$ cat config.mk
export PLATFORM = asap7
export DESIGN_NAME = serial_adder_ctrl
export DESIGN_NICKNAME = d
export VERILOG_FILES = /design/src/rtl/serial_adder_ctrl.sv
export SDC_FILE = /design/constraint.sdc
export NUM_CORES = 1
export LEC_CHECK = 0
export ABC_AREA = 1
export ABC_CLOCK_PERIOD_IN_PS = 256
export BUFFER_PORTS_ARGS = -buffer_cell BUFx4_ASAP7_75t_R
export CAP_MARGIN = 20
export CELL_PAD_IN_SITES_DETAIL_PLACEMENT = 0
export CELL_PAD_IN_SITES_GLOBAL_PLACEMENT = 1
export CORE_MARGIN = 1
export CORE_UTILIZATION = 49
export CORNER = BC
export CTS_BUF_LIST = BUFx4_ASAP7_75t_R BUFx8_ASAP7_75t_R BUFx16f_ASAP7_75t_R
export DETAILED_ROUTE_END_ITERATION = 12
export PLACE_DENSITY_LB_ADDON = 0.1
export SLEW_MARGIN = 5
export SYNTH_ARGS = -nofsm -noshare
export SYNTH_HDL_FRONTEND = slang
export SYNTH_SLANG_ARGS = --single-unit
$ cat constraint.sdc
# times in ps, capacitances in fF
create_clock -name clk -period 256 [get_ports clk]
set_clock_uncertainty 20 [all_clocks]
set_input_delay 12.8 -clock clk [delete_from_list [all_inputs] [get_ports clk]]
set_output_delay 12.8 -clock clk [all_outputs]
set_load 1 [all_outputs]
$ cat src/rtl/serial_adder_ctrl.sv
// Bit-serial adder scheduler: one full-adder bit per clock, LSB first, with a done strobe.
// Optional self-checks compile in when SERIAL_ADD_ASSERT_EN is defined.
module serial_adder_ctrl #(
  parameter int unsigned WIDTH = 8
) (
  input  logic             clk,
  input  logic             rst,
  input  logic             start,
  input  logic [WIDTH-1:0] a,
  input  logic [WIDTH-1:0] b,
  input  logic             cin,
  output logic             busy,
  output logic             done,
  output logic [WIDTH-1:0] sum,
  output logic             cout
);

  localparam int unsigned CntW = $clog2(WIDTH + 1);
  localparam logic [CntW-1:0] CntLast = CntW'(WIDTH - 1);

  typedef enum logic [1:0] {
    StIdle = 2'd0,
    StRun  = 2'd1,
    StDone = 2'd2
  } state_e;

  state_e           state_q, state_d;
  logic [WIDTH-1:0] a_sh_q, a_sh_d;
  logic [WIDTH-1:0] b_sh_q, b_sh_d;
  logic             carry_q, carry_d;
  logic [CntW-1:0]  cnt_q, cnt_d;
  logic [WIDTH-1:0] sum_q, sum_d;
  logic             cout_q, cout_d;

  logic             bit_s;
  logic             bit_c;
  logic [WIDTH:0]   sum_ext;
  logic             accept;

  // Single full-adder cell operating on the current LSBs.
  assign bit_s   = a_sh_q[0] ^ b_sh_q[0] ^ carry_q;
  assign bit_c   = (a_sh_q[0] & b_sh_q[0]) | (carry_q & (a_sh_q[0] ^ b_sh_q[0]));
  // New bit enters at the MSB; slicing the extended vector also covers WIDTH == 1.
  assign sum_ext = {bit_s, sum_q};

  assign accept  = start & ((state_q == StIdle) | (state_q == StDone));

  always_comb begin
    state_d = state_q;
    a_sh_d  = a_sh_q;
    b_sh_d  = b_sh_q;
    carry_d = carry_q;
    cnt_d   = cnt_q;
    sum_d   = sum_q;
    cout_d  = cout_q;

    unique case (state_q)
      StIdle, StDone: begin
        if (accept) begin
          a_sh_d  = a;
          b_sh_d  = b;
          carry_d = cin;
          cnt_d   = '0;
          sum_d   = '0;
          cout_d  = 1'b0;
          state_d = StRun;
        end else begin
          state_d = StIdle;
        end
      end
      StRun: begin
        sum_d   = sum_ext[WIDTH:1];
        a_sh_d  = a_sh_q >> 1;
        b_sh_d  = b_sh_q >> 1;
        carry_d = bit_c;
        cnt_d   = cnt_q + CntW'(1);
        if (cnt_q == CntLast) begin
          cout_d  = bit_c;
          state_d = StDone;
        end
      end
      default: state_d = StIdle;
    endcase
  end

  always_ff @(posedge clk or posedge rst) begin
    if (rst) begin
      state_q <= StIdle;
      a_sh_q  <= '0;
      b_sh_q  <= '0;
      carry_q <= 1'b0;
      cnt_q   <= '0;
      sum_q   <= '0;
      cout_q  <= 1'b0;
    end else begin
      state_q <= state_d;
      a_sh_q  <= a_sh_d;
      b_sh_q  <= b_sh_d;
      carry_q <= carry_d;
      cnt_q   <= cnt_d;
      sum_q   <= sum_d;
      cout_q  <= cout_d;
    end
  end

  assign busy = (state_q == StRun);
  assign done = (state_q == StDone);
  assign sum  = sum_q;
  assign cout = cout_q;

`ifdef SERIAL_ADD_ASSERT_EN
  // Shadow operands exist only to check the final result.
  logic [WIDTH-1:0] a_cap_q, b_cap_q;
  logic             cin_cap_q;
  logic [WIDTH:0]   ref_total;

  always_ff @(posedge clk or posedge rst) begin
    if (rst) begin
      a_cap_q   <= '0;
      b_cap_q   <= '0;
      cin_cap_q <= 1'b0;
    end else if (accept) begin
      a_cap_q   <= a;
      b_cap_q   <= b;
      cin_cap_q <= cin;
    end
  end

  assign ref_total = {1'b0, a_cap_q} + {1'b0, b_cap_q} + {{WIDTH{1'b0}}, cin_cap_q};

  always_comb begin
    if (state_q == StRun) begin
      assert final (bit_s == ^{a_sh_q[0], b_sh_q[0], carry_q})
        else $error("serial_adder_ctrl: sum bit mismatch at %0t", $time);
      assert final (bit_c == ((a_sh_q[0] & b_sh_q[0]) | (a_sh_q[0] & carry_q) |
                              (b_sh_q[0] & carry_q)))
        else $error("serial_adder_ctrl: carry bit mismatch at %0t", $time);
    end
    if (done) begin
      assert final ({cout_q, sum_q} == ref_total)
        else $error("serial_adder_ctrl: result mismatch at %0t", $time);
    end
    assert final (!(done && busy))
      else $error("serial_adder_ctrl: done and busy both high at %0t", $time);
  end
`endif

endmodule

**After elaboration in Yosys (flattened, before gate mapping)**

Cells that the tools add are included.

- Register bits: 32
- Bits in latches: 0
- Bits in read-only memories: 0
- RAM bits: 0
- Word-level logic and storage cells: 41
- Memories kept: 0

- Mux-type cells: 16
- Add/sub/neg operators: 1
- Bitwise gates (word level): 7
- Multipliers: 0
- Shift operators: 0
- Div/mod/pow operators: 0
- Reduce and logical (&&, ||, !) cells: 5
- Order comparisons: 0
- Equal/unequal tests: 5

Operators with widths:

| kind | count |
|---|---|
| $pmux 8 s2 | 3 |
| $mux 8 | 3 |
| $pmux 4 s2 | 1 |
| $add 4x1->4 const B | 1 |
| $eq 4x3->1 const B | 1 |
| $mux 1 | 4 |
| $mux 4 | 1 |
| $pmux 1 s2 | 2 |
| $pmux 2 s2 | 1 |
| $and 1x1->1 | 3 |
| $reduce_and 3->1 | 1 |
| $eq 2x1->1 const B | 1 |
| $eq 2x2->1 const B | 1 |
| $logic_not 2->1 | 1 |
| $mux 2 | 1 |
| $ne 2x1->1 const B | 1 |
| $ne 2x2->1 const B | 1 |
| $or 1x1->1 | 2 |
| $reduce_and 2->1 | 1 |
| $reduce_bool 2->1 | 1 |
| $reduce_or 2->1 | 1 |
| $xor 1x1->1 | 2 |

**Longest topological paths before layout**

Gate-level depths: netlist of run 1.

- Depth after elaboration: 5
- Gate-level depth with buffers: 6
- Gate-level depth less buffers: 6

**Least setup slack after synthesis of run 1**

Ideal clock, no wire load.

- Kind: reg2reg
- Start point: register state_q[0]
- End point: register a_sh_q[0]
- Path slack: 80.8 ps
- Arrival: 140.0 ps
- Clock period less this slack: 175.2 ps
- Library setup time: 15.3 ps
- Cell stages (with the launch flop): 7
- Buffers on the path: 1
- Required time: 220.7 ps
- Cell sequence: DFFASRHQNx1 > NAND2x2 > INVx5 > NOR2x2 > INVx5 > BUFx12f > OAI21x1

- Cells in the longest elaborated chain, start to end: 5
- Elaborated cells between the ends (all ways): 10

RTL lines:

| item | line | source |
|---|---|---|
| start, declared | 27 | `state_e state_q, state_d;` |
| start signal, assigned | 88 | `state_q <= StIdle;` |
| start signal, assigned | 96 | `state_q <= state_d;` |
| $eq 2x2->1 / $logic_not 2->1 (equally long branches) | 46, 57 |  |
| $or 1x1->1 | 46 | `assign accept = start & ((state_q == StIdle) \| (state_q == StDone));` |
| $and 1x1->1 | 46 |  |
| $ne 2x2->1 (no source line) | n/a |  |
| $reduce_and 2->1 (no source line) | n/a |  |
| end signal, assigned | 97 | `a_sh_q <= a_sh_d;` |
| end, declared | 28 | `logic [WIDTH-1:0] a_sh_q, a_sh_d;` |

Several ways; a longest one is shown, not always the timed one.
A chain may end at the register's enable or synchronous reset.

**Worst setup path in the final report of run 1**

- Start point: register state_q[1]
- End point: output port busy

- Cells in the longest elaborated chain, start to end: 1

RTL lines:

| item | line | source |
|---|---|---|
| $eq 2x1->1 | 106 | `assign busy = (state_q == StRun);` |
| end, declared | 12 | `output logic busy,` |

No other way between the ends.

==> results.txt, run 1 <==
----------------------------------------------------
[Pwr]
  Sw Ratio ... approximately two fifths
  Relative contribution of sequential cells to total power ... about a third
  Total net switching power ... 0.432 mW
  Maximum VDD drop ... just under 7 mV
  Clk network pwr share ... between 10% and 20%
  Power Total ... around 1.0 mW
  Combinational Power Share ... 53.6%
  Internal portion of total power ... ~0.61 mW
  Leakage power figure ... 15.0 nW
  Power per standard cell area ... approximately 31000 nW/µm²

[Cells and area]
  Post-Layout Inst Area ... 33.1 µm²
  Most frequent standard cell in the layout excluding fill and tap cells ... BUFx2_ASAP7_75t_R
  Area delta synth->final ... 44.0%
  Highest-count cells in the layout ignoring fill and taps ... 55 x BUFx2_ASAP7_75t_R, 35 x BUFx4_ASAP7_75t_R, 33 x INVx1_ASAP7_75t_R, 32 x DFFASRHQNx1_ASAP7_75t_R, 32 x TIEHIx1_ASAP7_75t_R
  Ant. Diodes ... 0
  Proportion of layout cells with a drive suffix above 1 ... a little over two fifths
  Number of nets in the layout ... roughly 280

[GRT]
  Pin count of the biggest net entering global routing ... 33
  Overflow left after global routing ... 0
  First-pass GRT wire length ... between 700 and 800 µm
  Number of global-route vias before repair ... between 1.5k and 2k
  Total Routing Usage GR ... roughly 7.4%

[STA]
  Post-route setup TNS ... 0 ps
  Final worst setup slack ... approximately 21 ps
  Crit path time final ... 235 ps
  Share of the clock period used by the worst path after layout ... ~92%
  Final setup violation count ... 0
  RSZ-0062 raised after global routing ... no
  Fmax ... 4260 MHz
  Max-slew headroom ... between 70 and 80%
  Number of max-slew violations in the final report ... 0
  Final Hold Fails ... 0
  Transition time at the pin with the least slew margin ... about 73 ps

[Yosys]
  Number of distinct library cell variants in the gate-level netlist after synthesis ... 25
  Cell type with the highest aggregate area in the netlist ... DFFASRHQNx1_ASAP7_75t_R
  Share of the synthesized area in the top cell type ... a little over half
  Gate Count Post-Synth ... 142
  Number of register bits inferred by synthesis ... 32
  Avg Synthesized Cell Area ... around 0.16 µm²
  Cell types with the largest area share after synthesis ... DFFASRHQNx1_ASAP7_75t_R 53%, AOI22x1_ASAP7_75t_R 9.5%, OAI21x1_ASAP7_75t_R 8.6%
  Mapped cell area ... 23.0 µm²
  Register area share after synthesis ... 52.8%
  Warnings from Yosys ... 1

[Drt]
  Initial detailed-routing violation count ... 10
  Max Used Layer ... M5
  Drc violations ... 0
  Length of routed wiring on M2 ... 155 µm
  Post-DRT Antenna Nets ... 0
  Wire length on M3 ... approximately 220 µm
  Via count ... 1703
  Detail-routed net length per standard cell ... around 1.3 µm
  First drt pass iteration count ... 2
  Detailed-route vias per instance ... about 5.4
  Aggregate routed wire length ... about 420 µm
  M4 WL post-DR ... 26 µm

[Critical path]
  Startpoint-to-endpoint class of the critical path ... register to output port
  Buffering stage count on the worst path with inverters included ... 3
  Data arrival, critical path ... around 200 ps
  Maximum fanout along the worst path ... 15
  Critical-path top delay cell ... DFFASRHQNx1_ASAP7_75t_R
  Category of the worst setup path launch point ... register
  Kind of end point of the critical path ... output port
  Crit-path max cell delay ... 56 ps
  Worst path required time ... ~220 ps
  Family with the most delay on the worst path ... buffers and inverters
  Critical Path, Cell by Cell ... INVx2 > NOR2x2 > BUFx3 > BUFx4

[Clocking]
  Largest buffer count on any clock path ... 2
  Root Buffer Master ... BUFx4_ASAP7_75t_R
  Clock input transition at the sequential cells of the worst setup and hold paths ... 16 ps
  Clock tree from TritonCTS ... done
  H-tree depth ... 2
  Number of clock sinks seen by CTS ... 32
  Later-pin clock latency in the skew report ... roughly 41 ps
  Clock buffers created by TritonCTS ... 5
  Count of instances resized after the clock tree is built ... 0

[Die]
  Initial core utilization ... 50.1%
  Cell row count ... 25
  Die area ... roughly 78 µm²
  Placeable core area ... ~46 µm²
  IO Pins ... 31
  Die Ht ... roughly 8.9 µm
  Die width ... about 8.9 µm

[Job]
  Number of max-capacitance violations reported ... 0

[Place]
  Placed wire-length estimate after detailed placement ... 282 µm
  PortBufs ... 30
  Post-Place Cell Area ... around 28 µm²
  Worst slack at placement ... about 52 ps
  Placer's final routability congestion estimate ... just over 0.5

[Run status]
  Status ... completed

[Hold path]
  Hold WC Path Type ... input port to register

----------------------------------------------------
-- metal layers --
layer	vias up	GRT usage [%]
M4	21	2.88
M2	948	15.3
M7	-	0
M3	70	15.1
M5	0	2.62
M1	664	-
M6	0	0
-- flip-flops by register name, indices dropped and copies added (netlist names) --
name     flops
a_sh_q       8
sum          8
carry_q      1
cnt_q        4
cout         1
state_q      2
b_sh_q       8
-- kinds of logic after synthesis --
logic type | after synthesis | synth area share [%]
AO/OA/AOI/OAI | 47 | 26.6
buffers and inverters | 41 | 10.3
flip-flops | 32 | 52.8
AND/OR/NAND/NOR | 20 | 9.26
adder cells (fa/ha/maj) | 1 | 0.888
other | 1 | 0.190
-- power by group through the flow --
stage               logic (mW)  clock network (mW)  registers, mW
floorplan                0.427                   0          0.358
detailed placement       0.488                   0          0.366
global route             0.585               0.130          0.364
finish                   0.556               0.123          0.360
CTS                      0.558               0.125          0.361
global placement         0.484                   0          0.364
-- final timing paths --
kind	start	end	slack (ps)	cells after the start
min reg2reg	b_sh_q[0]	b_sh_q[0]	18	1
max	state_q[1]	busy	21	4
min in group asynchronous	rst	state_q[1]	5	5
max reg2reg	state_q[0]	b_sh_q[6]	50	5
min	a[4]	a_sh_q[4]	2	6
max in group asynchronous	rst	b_sh_q[0]	192	5
-- tightest hold or removal path, stage by stage --
cell                 delay [ps]
BUFx2_ASAP7_75t_R            10
BUFx4_ASAP7_75t_R            17
BUFx2_ASAP7_75t_R            13
AOI22x1_ASAP7_75t_R           6
BUFx2_ASAP7_75t_R            12
OAI21x1_ASAP7_75t_R           5
-- Yosys cell counts --
library cell              n
INVx1_ASAP7_75t_R        33
DFFASRHQNx1_ASAP7_75t_R  32
OAI21x1_ASAP7_75t_R      17
AOI22x1_ASAP7_75t_R      15
AO22x2_ASAP7_75t_R        6
NAND2x1_ASAP7_75t_R       6
NOR2x1_ASAP7_75t_R        5
AO22x1_ASAP7_75t_R        3
BUFx3_ASAP7_75t_R         3
AND2x2_ASAP7_75t_R        2
AOI21x1_ASAP7_75t_R       2
INVx5_ASAP7_75t_R         2
NAND2x2_ASAP7_75t_R       2
NOR2x2_ASAP7_75t_R        2
OA21x2_ASAP7_75t_R        2
AND3x1_ASAP7_75t_R        1
AO21x1_ASAP7_75t_R        1
BUFx12f_ASAP7_75t_R       1
BUFx6f_ASAP7_75t_R        1
FAx1_ASAP7_75t_R          1
INVx2_ASAP7_75t_R         1
NAND3x1_ASAP7_75t_R       1
NOR3x1_ASAP7_75t_R        1
OAI22x1_ASAP7_75t_R       1
TIEHIx1_ASAP7_75t_R       1
-- per-stage QoR --
stage          hold WS [ps]  cells  utilization (%)
2_1_floorplan         -7.21    173                -
3_3_place_gp           11.2    250             61.8
3_5_place_dp           11.2    250             61.8
4_1_cts                1.19    313             72.1
5_1_grt                1.03    313             72.1
6_report               2.08    313             72.1
-- final cells by class --
class / count / area, µm²
Multi-Input combinational cell: 68 / 8.44
Clock buffer: 5 / 0.510
Tie cell: 32 / 1.40
Timing Repair Buffer: 87 / 7.25
Fill cell: 247 / 12.8
Tap cell: 50 / 1.46
Clock inverter: 3 / 0.219
Inverter: 36 / 1.71
Sequential cell: 32 / 12.1
-- repair_timing --
item | 4_1_cts | 5_1_grt
setup buffers | 0 | 0
endpoints found under the hold margin | 52 | 0
hold buffers | 55 | 0
No activity file was read; power rests on OpenSTA's default activity.
==> inputs of run 2 (changes only) <==
--- a/config.mk
+++ b/config.mk
@@ -5,7 +5,6 @@
 export SDC_FILE = /design/constraint.sdc
 export NUM_CORES = 1
 export LEC_CHECK = 0
-export ABC_AREA = 1
 export ABC_CLOCK_PERIOD_IN_PS = 256
 export BUFFER_PORTS_ARGS = -buffer_cell BUFx4_ASAP7_75t_R
 export CAP_MARGIN = 20
==> run 2 against run 1 <==
Against the previous run: the flow now finishes with violations (negative hold slack); critical path type unchanged; synthesized cell count is the same; clock-buffer cell count grew 2; global-route usage grew 0.64 points; largest power group unchanged; combinational power shrank 17%; highest routed layer unchanged; register-to-register slack lost 2 ps.
==> results.txt, run 2 <==
----------------------------------------------------
[GRT]
  Overflow left after global routing ... 0 (unchanged)
  Number of global-route vias before repair ... 1769 (+5.4%)
  Total Routing Usage GR ... 8.01% (+0.64 points)
  First-pass GRT wire length ... 793 µm (+8.3%)
  Pin count of the biggest net entering global routing ... 29 (-12%)

[Clocking]
  H-tree depth ... 2 (unchanged)
  Clock buffers created by TritonCTS ... 5 (unchanged)
  Count of instances resized after the clock tree is built ... 0 (unchanged)
  Largest buffer count on any clock path ... 2 (unchanged)
  Later-pin clock latency in the skew report ... 41 ps (about the same)
  Number of setup buffers added after CTS ... 0 (unchanged)
  Root Buffer Master ... BUFx4_ASAP7_75t_R
  Clock tree from TritonCTS ... done
  Number of clock sinks seen by CTS ... 32 (unchanged)
  Clock input transition at the sequential cells of the worst setup and hold paths ... 15 ps (about the same)

[Place]
  Total instance count after detailed placement ... 244 (-2.4%)
  Placed wire-length estimate after detailed placement ... 309 µm (+9.3%)
  Placer's final routability congestion estimate ... 0.498 (-3.3%)
  Post-Place Cell Area ... 27.6 µm² (-2.7%)
  PortBufs ... 30 (unchanged)

[Pwr]
  Power per standard cell area ... 29400 nW/µm² (-6.3%)
  Internal portion of total power ... 0.620 mW (+2.1%)
  Combinational Power Share ... 48.7% (-4.9 points)
  Maximum VDD drop ... 5.97 mV (-14%)
  Total net switching power ... 0.326 mW (-24%)
  Leakage power figure ... 14.4 nW (-3.5%)
  Relative contribution of sequential cells to total power ... 35.5% (+0.9 points)
  Sw Ratio ... 34.5% (-7.1 points)
  Clk network pwr share ... 15.8% (+4.0 points)
  Power Total ... 0.946 mW (-8.9%)

[Cells and area]
  Post-Layout Inst Area ... 32.2 µm² (-2.8%)
  Area delta synth->final ... 42.6%
  Seq. cell area ... 12.1 µm² (unchanged)
  Final cell count without fillers ... 302 (-3.5%)
  Most frequent standard cell in the layout excluding fill and tap cells ... BUFx2_ASAP7_75t_R
  Highest-count cells in the layout ignoring fill and taps ... 50 x BUFx2_ASAP7_75t_R, 35 x BUFx4_ASAP7_75t_R, 33 x INVx1_ASAP7_75t_R, 32 x DFFASRHQNx1_ASAP7_75t_R, 32 x TIEHIx1_ASAP7_75t_R
  Ant. Diodes ... 0 (unchanged)
  Proportion of layout cells with a drive suffix above 1 ... 47.2% (+4.7 points)
  Area of the multi-input gates ... 7.73 µm² (-8.5%)
  Fillcell total ... 237 (-4.0%)
  Number of nets in the layout ... 274 (-3.2%)

[Yosys]
  Cell type with the highest aggregate area in the netlist ... DFFASRHQNx1_ASAP7_75t_R
  Xor-xnor portion of the synthesized cell area ... 1.42% (+1.4 points)
  Most used standard cells in the synthesized netlist ... 33 x INVx1_ASAP7_75t_R, 32 x DFFASRHQNx1_ASAP7_75t_R, 18 x AND3x1_ASAP7_75t_R
  Cell with the most instances after synthesis ... INVx1_ASAP7_75t_R
  Share of the synthesized area in the top cell type ... 53.7% (+0.99 points)
  Synthesized-area fraction occupied by ao, oa, aoi and oai cells ... 21.4% (-5.1 points)
  Number of register bits inferred by synthesis ... 32 (unchanged)
  Most used flip-flop cell after synthesis ... DFFASRHQNx1_ASAP7_75t_R
  Gate Count Post-Synth ... 142 (unchanged)
  Simple-gate share of the synthesized area ... 10.5% (+1.2 points)
  Combinational family with the most area after synthesis ... compound AO/OA/AOI/OAI gates
  Cell types with the largest area share after synthesis ... DFFASRHQNx1_ASAP7_75t_R 54%, AO221x2_ASAP7_75t_R 9.9%, AND3x1_ASAP7_75t_R 7.0%
  Synth async-reset ratio ... 100% (unchanged)
  Mapped cell area ... 22.6 µm² (-1.8%)
  Warnings from Yosys ... 1 (unchanged)
  Avg Synthesized Cell Area ... 0.159 µm² (-1.8%)
  Number of distinct library cell variants in the gate-level netlist after synthesis ... 25 (unchanged)
  Register area share after synthesis ... 53.7% (+0.99 points)
  Synthesized-area fraction occupied by adder cells ... 0.904% (+0.017 points)

[STA]
  RSZ-0062 raised after global routing ... no
  Final setup violation count ... 0 (unchanged)
  Worst Hold Margin ... -0.0182 ps (-2.10 ps)
  Number of max-slew violations in the final report ... 0 (unchanged)
  Fmax ... 4450 MHz (+4.6%)
  Crit path time final ... 225 ps (-10.3 ps)
  Transition time at the pin with the least slew margin ... 94.7 ps (+21.5 ps)
  Share of the clock period used by the worst path after layout ... 87.8% (-4.0 points)
  Final Hold Fails ... 1 (+1)
  Max-slew headroom ... 70.4% (-6.7 points)
  Post-route setup TNS ... 0 ps (unchanged)

[Critical path]
  Worst r2r path cells ... 4 (-1)
  Critical-path top delay cell ... DFFASRHQNx1_ASAP7_75t_R
  Worst path required time ... 223 ps (about the same)
  Startpoint-to-endpoint class of the critical path ... register to output port
  Kind of end point of the critical path ... output port
  Startpoint of the lowest-slack register-to-register path ... state_q[0]
  Worst reg-to-reg setup slack ... 49 ps (-2 ps)
  Maximum fanout along the worst path ... 15 (unchanged)
  Data arrival, critical path ... 192 ps (-10 ps)
  Critical Path, Cell by Cell ... INVx3 > NAND2x2 > INVx2 > BUFx4
  Worst reg2reg path endpoint ... a_sh_q[7]
  Crit-path max cell delay ... 61 ps (+5 ps)
  Category of the worst setup path launch point ... register

[Drt]
  Detailed-route vias per instance ... 6.20 (+14%)
  Post-DRT Antenna Nets ... 0 (unchanged)
  Detail-routed net length per standard cell ... 1.57 µm (+18%)
  Via count ... 1871 (+9.9%)
  Initial detailed-routing violation count ... 49 (+39)
  Drc violations ... 0 (unchanged)
  First drt pass iteration count ... 4 (+2)
  Aggregate routed wire length ... 474 µm (+13%)

[Run status]
  Status ... complete, but fails checks
  Violated checks ... negative hold slack

[Die]
  Die width ... 8.79 µm (-0.72%)
  Die Ht ... 8.79 µm (-0.72%)
  Initial core utilization ... 51.6% (+1.5 points)
  Placeable core area ... 43.7 µm² (-4.8%)
  Die area ... 77.2 µm² (-1.4%)
  Cell row count ... 24 (-4.0%)
  IO Pins ... 31 (unchanged)

[Hold path]
  Hold WC Path Type ... input port to asynchronous set/reset pin

[Job]
  Number of max-capacitance violations reported ... 0 (unchanged)

----------------------------------------------------
-- run 2: what timing repair did --
action	4_1_cts	5_1_grt
hold endpoints to repair	33	0
hold buffers	50	0
setup endpoints to repair	0	0
-- run 2: worst max path at each step --
stage	start	slack [ps]	cells after the start	end
after global placement	state_q[0]	68	3	sum[3]
final	state_q[0]	31	4	busy
after CTS	state_q[0]	33	4	busy
after global routing	state_q[0]	25	4	busy
after floorplan	state_q[0]	82	4	a_sh_q[0]
after detailed placement	state_q[0]	63	3	a_sh_q[4]
-- run 2: final cells by class --
cell class | count | share of cell area (%)
timing repair buffer | 83 | 21.6
clock buffer | 7 | 2.67
sequential | 32 | 37.7
multi-input combinational | 63 | 24.0
tie | 32 | 4.35
inverter | 36 | 5.07
clock inverter | 1 | 0.226
tap | 48 | 4.35
-- run 2: per-layer routing --
metal	global-route usage, %	wire (µm)	vias up	part of all wire (%)
M1	-	-	680	-
M2	16.0	151	1022	32
M3	16.9	255	143	54
M4	3.06	47	26	9.9
M5	3.03	20	0	4.2
M6	0	0	0	0
M7	0	0	-	0
-- run 2: power by group through the flow --
stage	clock network, mW	logic (mW)	registers (mW)
after detailed placement	0	0.433	0.341
after floorplan	0	0.371	0.335
after CTS	0.150	0.459	0.336
final	0.150	0.461	0.336
after global placement	0	0.424	0.339
after global routing	0.155	0.481	0.340
-- run 2: cell families (layout without fill, tap and decap cells) --
group                      count (synthesis)  after routing
adders and majority gates                  1              1
DFF                                       32             32
and+or+nand+nor                           25             25
buffers and inverters                     46            127
AOI/OAI and AO/OA                         35             35
xor gates and xnor gates                   2              2
other                                      1             32
-- run 2: worst max-delay path: cells and delay by family, from the launching register on --
kind	cells	cell delay, ps
buffers and inverters	3	68
DFF	1	61
and+or+nand+nor	1	19
-- run 2: per-stage QoR --
| stage | setup WS (ps) | hold WS (ps) | util, % |
|---|---|---|---|
| 2_1_floorplan | 81.7 | -0.634 | - |
| 3_3_place_gp | 68.3 | 16.8 | 63.1 |
| 3_5_place_dp | 63.3 | 17.0 | 63.1 |
| 4_1_cts | 33.3 | 0.496 | 73.6 |
| 5_1_grt | 24.5 | 1.81 | 73.6 |
| 6_report | 31.3 | -0.0182 | 73.6 |
==> inputs of run 3 (changes only) <==
--- a/config.mk
+++ b/config.mk
@@ -15,6 +15,7 @@
 export CORNER = BC
 export CTS_BUF_LIST = BUFx4_ASAP7_75t_R BUFx8_ASAP7_75t_R BUFx16f_ASAP7_75t_R
 export DETAILED_ROUTE_END_ITERATION = 12
+export MAX_ROUTING_LAYER = M5
 export PLACE_DENSITY_LB_ADDON = 0.1
 export SLEW_MARGIN = 5
 export SYNTH_ARGS = -nofsm -noshare
==> run 3 against run 2 <==
Against the previous run: the flow still finishes with violations (negative hold slack); critical path type unchanged; setup slack improved by 1.1 ps; critical endpoint unchanged; clock-buffer cell count up 1; via count is 2.7% lower; sequential power about the same; worst hold slack lost 1.3 ps; die area did not move; total power down 0.45%; critical path depth unchanged; maximum frequency rose by 0.50%.
==> results.txt, run 3 (synthesized netlist as in run 2, its figures left out) <==
----------------------------------------------------
[Clocking]
  Number of setup buffers added after CTS ... 0 (unchanged)
  Later-pin clock latency in the skew report ... 40 ps (about the same)
  Number of clock sinks seen by CTS ... 32 (unchanged)
  Largest buffer count on any clock path ... 2 (unchanged)
  Clock tree from TritonCTS ... done
  H-tree depth ... 2 (unchanged)
  Root Buffer Master ... BUFx4_ASAP7_75t_R
  Clock buffers created by TritonCTS ... 5 (unchanged)
  Clock input transition at the sequential cells of the worst setup and hold paths ... 15 ps (about the same)

[Critical path]
  Data arrival, critical path ... 191 ps (about the same)
  Buffering stage count on the worst path with inverters included ... 3 (unchanged)
  Startpoint-to-endpoint class of the critical path ... register to output port
  Critical-path top delay cell ... DFFASRHQNx1_ASAP7_75t_R
  Category of the worst setup path launch point ... register
  Crit-path max cell delay ... 60 ps (about the same)
  Critical Path, Cell by Cell ... INVx3 > NAND2x2 > INVx2 > BUFx4
  Worst path required time ... 223 ps (about the same)
  Kind of end point of the critical path ... output port
  First element of the critical path ... state_q[0]
  Maximum fanout along the worst path ... 15 (unchanged)
  Startpoint of the lowest-slack register-to-register path ... state_q[0]
  Family with the most delay on the worst path ... buffers and inverters

[STA]
  Transition time at the pin with the least slew margin ... 92.0 ps (-2.74 ps)
  Share of the clock period used by the worst path after layout ... 87.3% (-0.44 points)
  Crit path time final ... 224 ps (-1.12 ps)
  Max-slew headroom ... 71.2% (+0.86 points)
  Fmax ... 4470 MHz (+0.50%)
  Final Hold Fails ... 3 (+2)
  Post-route setup TNS ... 0 ps (unchanged)
  Final worst setup slack ... 32.5 ps (+1.12 ps)
  Number of max-slew violations in the final report ... 0 (unchanged)
  RSZ-0062 raised after global routing ... no
  Final setup violation count ... 0 (unchanged)
  Worst Hold Margin ... -1.33 ps (-1.31 ps)

[Drt]
  Post-DRT Antenna Nets ... 0 (unchanged)
  Detailed-route vias per instance ... 5.99 (-3.4%)
  Initial detailed-routing violation count ... 38 (-22%)
  Aggregate routed wire length ... 463 µm (-2.3%)
  Drc violations ... 0 (unchanged)
  First drt pass iteration count ... 4 (unchanged)
  Via count ... 1820 (-2.7%)
  Detail-routed net length per standard cell ... 1.52 µm (-3.0%)

[Cells and area]
  Highest-count cells in the layout ignoring fill and taps ... 52 x BUFx2_ASAP7_75t_R, 37 x BUFx4_ASAP7_75t_R, 33 x INVx1_ASAP7_75t_R, 32 x DFFASRHQNx1_ASAP7_75t_R, 32 x TIEHIx1_ASAP7_75t_R
  Proportion of layout cells with a drive suffix above 1 ... 47.7% (+0.41 points)
  Number of nets in the layout ... 276 (+0.73%)
  Final cell count without fillers ... 304 (+0.66%)
  Area delta synth->final ... 43.1%
  Ant. Diodes ... 0 (unchanged)
  Most frequent standard cell in the layout excluding fill and tap cells ... BUFx2_ASAP7_75t_R

[Die]
  Placeable core area ... 43.7 µm² (unchanged)
  IO Pins ... 31 (unchanged)
  Initial core utilization ... 51.6% (unchanged)
  Die width ... 8.79 µm (unchanged)
  Die area ... 77.2 µm² (unchanged)
  Cell row count ... 24 (unchanged)
  Die Ht ... 8.79 µm (unchanged)

[Place]
  Placed wire-length estimate after detailed placement ... 306 µm (-0.94%)
  Placer's final routability congestion estimate ... 0.548 (+10%)
  Total instance count after detailed placement ... 244 (unchanged)
  Worst slack at placement ... 64.7 ps (+1.45 ps)
  PortBufs ... 30 (unchanged)

[GRT]
  Total Routing Usage GR ... 10.4% (+2.3 points)
  Number of global-route vias before repair ... 1770 (+0.057%)
  First-pass GRT wire length ... 794 µm (+0.13%)
  Overflow left after global routing ... 0 (unchanged)
  Pin count of the biggest net entering global routing ... 29 (unchanged)

[Pwr]
  Power per standard cell area ... 29200 nW/µm² (-0.77%)
  Leakage power figure ... 14.5 nW (+0.49%)
  Maximum VDD drop ... 6.41 mV (+7.4%)
  Power Total ... 0.942 mW (-0.45%)

[Run status]
  Violated checks ... negative hold slack
  Status ... complete, but fails checks

[Hold path]
  Hold WC Path Type ... input port to asynchronous set/reset pin

[Job]
  Number of max-capacitance violations reported ... 0 (unchanged)

----------------------------------------------------
[run 3: cell count changes in the layout (fill, tap and decap cells not counted)]
cell / delta
INVx3_ASAP7_75t_R: -1
BUFx8_ASAP7_75t_R: -1
BUFx2_ASAP7_75t_R: +2
BUFx4_ASAP7_75t_R: +2
[run 3: layout make-up]
class	count	area, µm²
inverter	36	1.63
clock buffer	8	0.889
tap	48	1.40
sequential	32	12.1
multi-input combinational	63	7.73
fill	230	11.4
timing repair buffer	85	7.12
tie	32	1.40
[run 3: stage by stage]
step	cell area (µm²)	util (%)
2_1_floorplan	23.9	-
3_3_place_gp	27.6	63.1
3_5_place_dp	27.6	63.1
4_1_cts	32.3	73.8
5_1_grt	32.3	73.8
6_report	32.3	73.8
[run 3: per-layer routing]
layer  wire length, µm  share of wire [%]  GRT usage, %
M7                   0                  0             -
M6                   0                  0             -
M5                  20                4.3          2.97
M4                  37                8.0          2.52
M3                 250                 54          16.8
M2                 154                 33          16.4
[run 3: final timing paths]
check,depth (start not counted),slack [ps],end
hold reg to reg,2,29,sum[0]
setup reg to reg,4,52,b_sh_q[7]
max in group asynchronous,5,153,sum[1]
hold / removal,4,-1,b_sh_q[3]
setup / recovery,4,32,busy
min in group clk,4,1,cout
[run 3: tightest hold or removal path: stages]
cell and delay, ps:
BUFx2_ASAP7_75t_R 10, BUFx4_ASAP7_75t_R 17, BUFx2_ASAP7_75t_R 13, INVx1_ASAP7_75t_R 35
[run 3: power breakdown]
part	switching (mW)	internal (mW)
registers	0.0411	0.295
clock network	0.0627	0.0824
logic	0.218	0.243
total	0.322	0.620
[run 3: what timing repair did]
action,CTS,global route
endpoints found under the hold margin,33,0
endpoints found under the setup margin,0,0
resized for setup,0,0
hold buffers,52,0
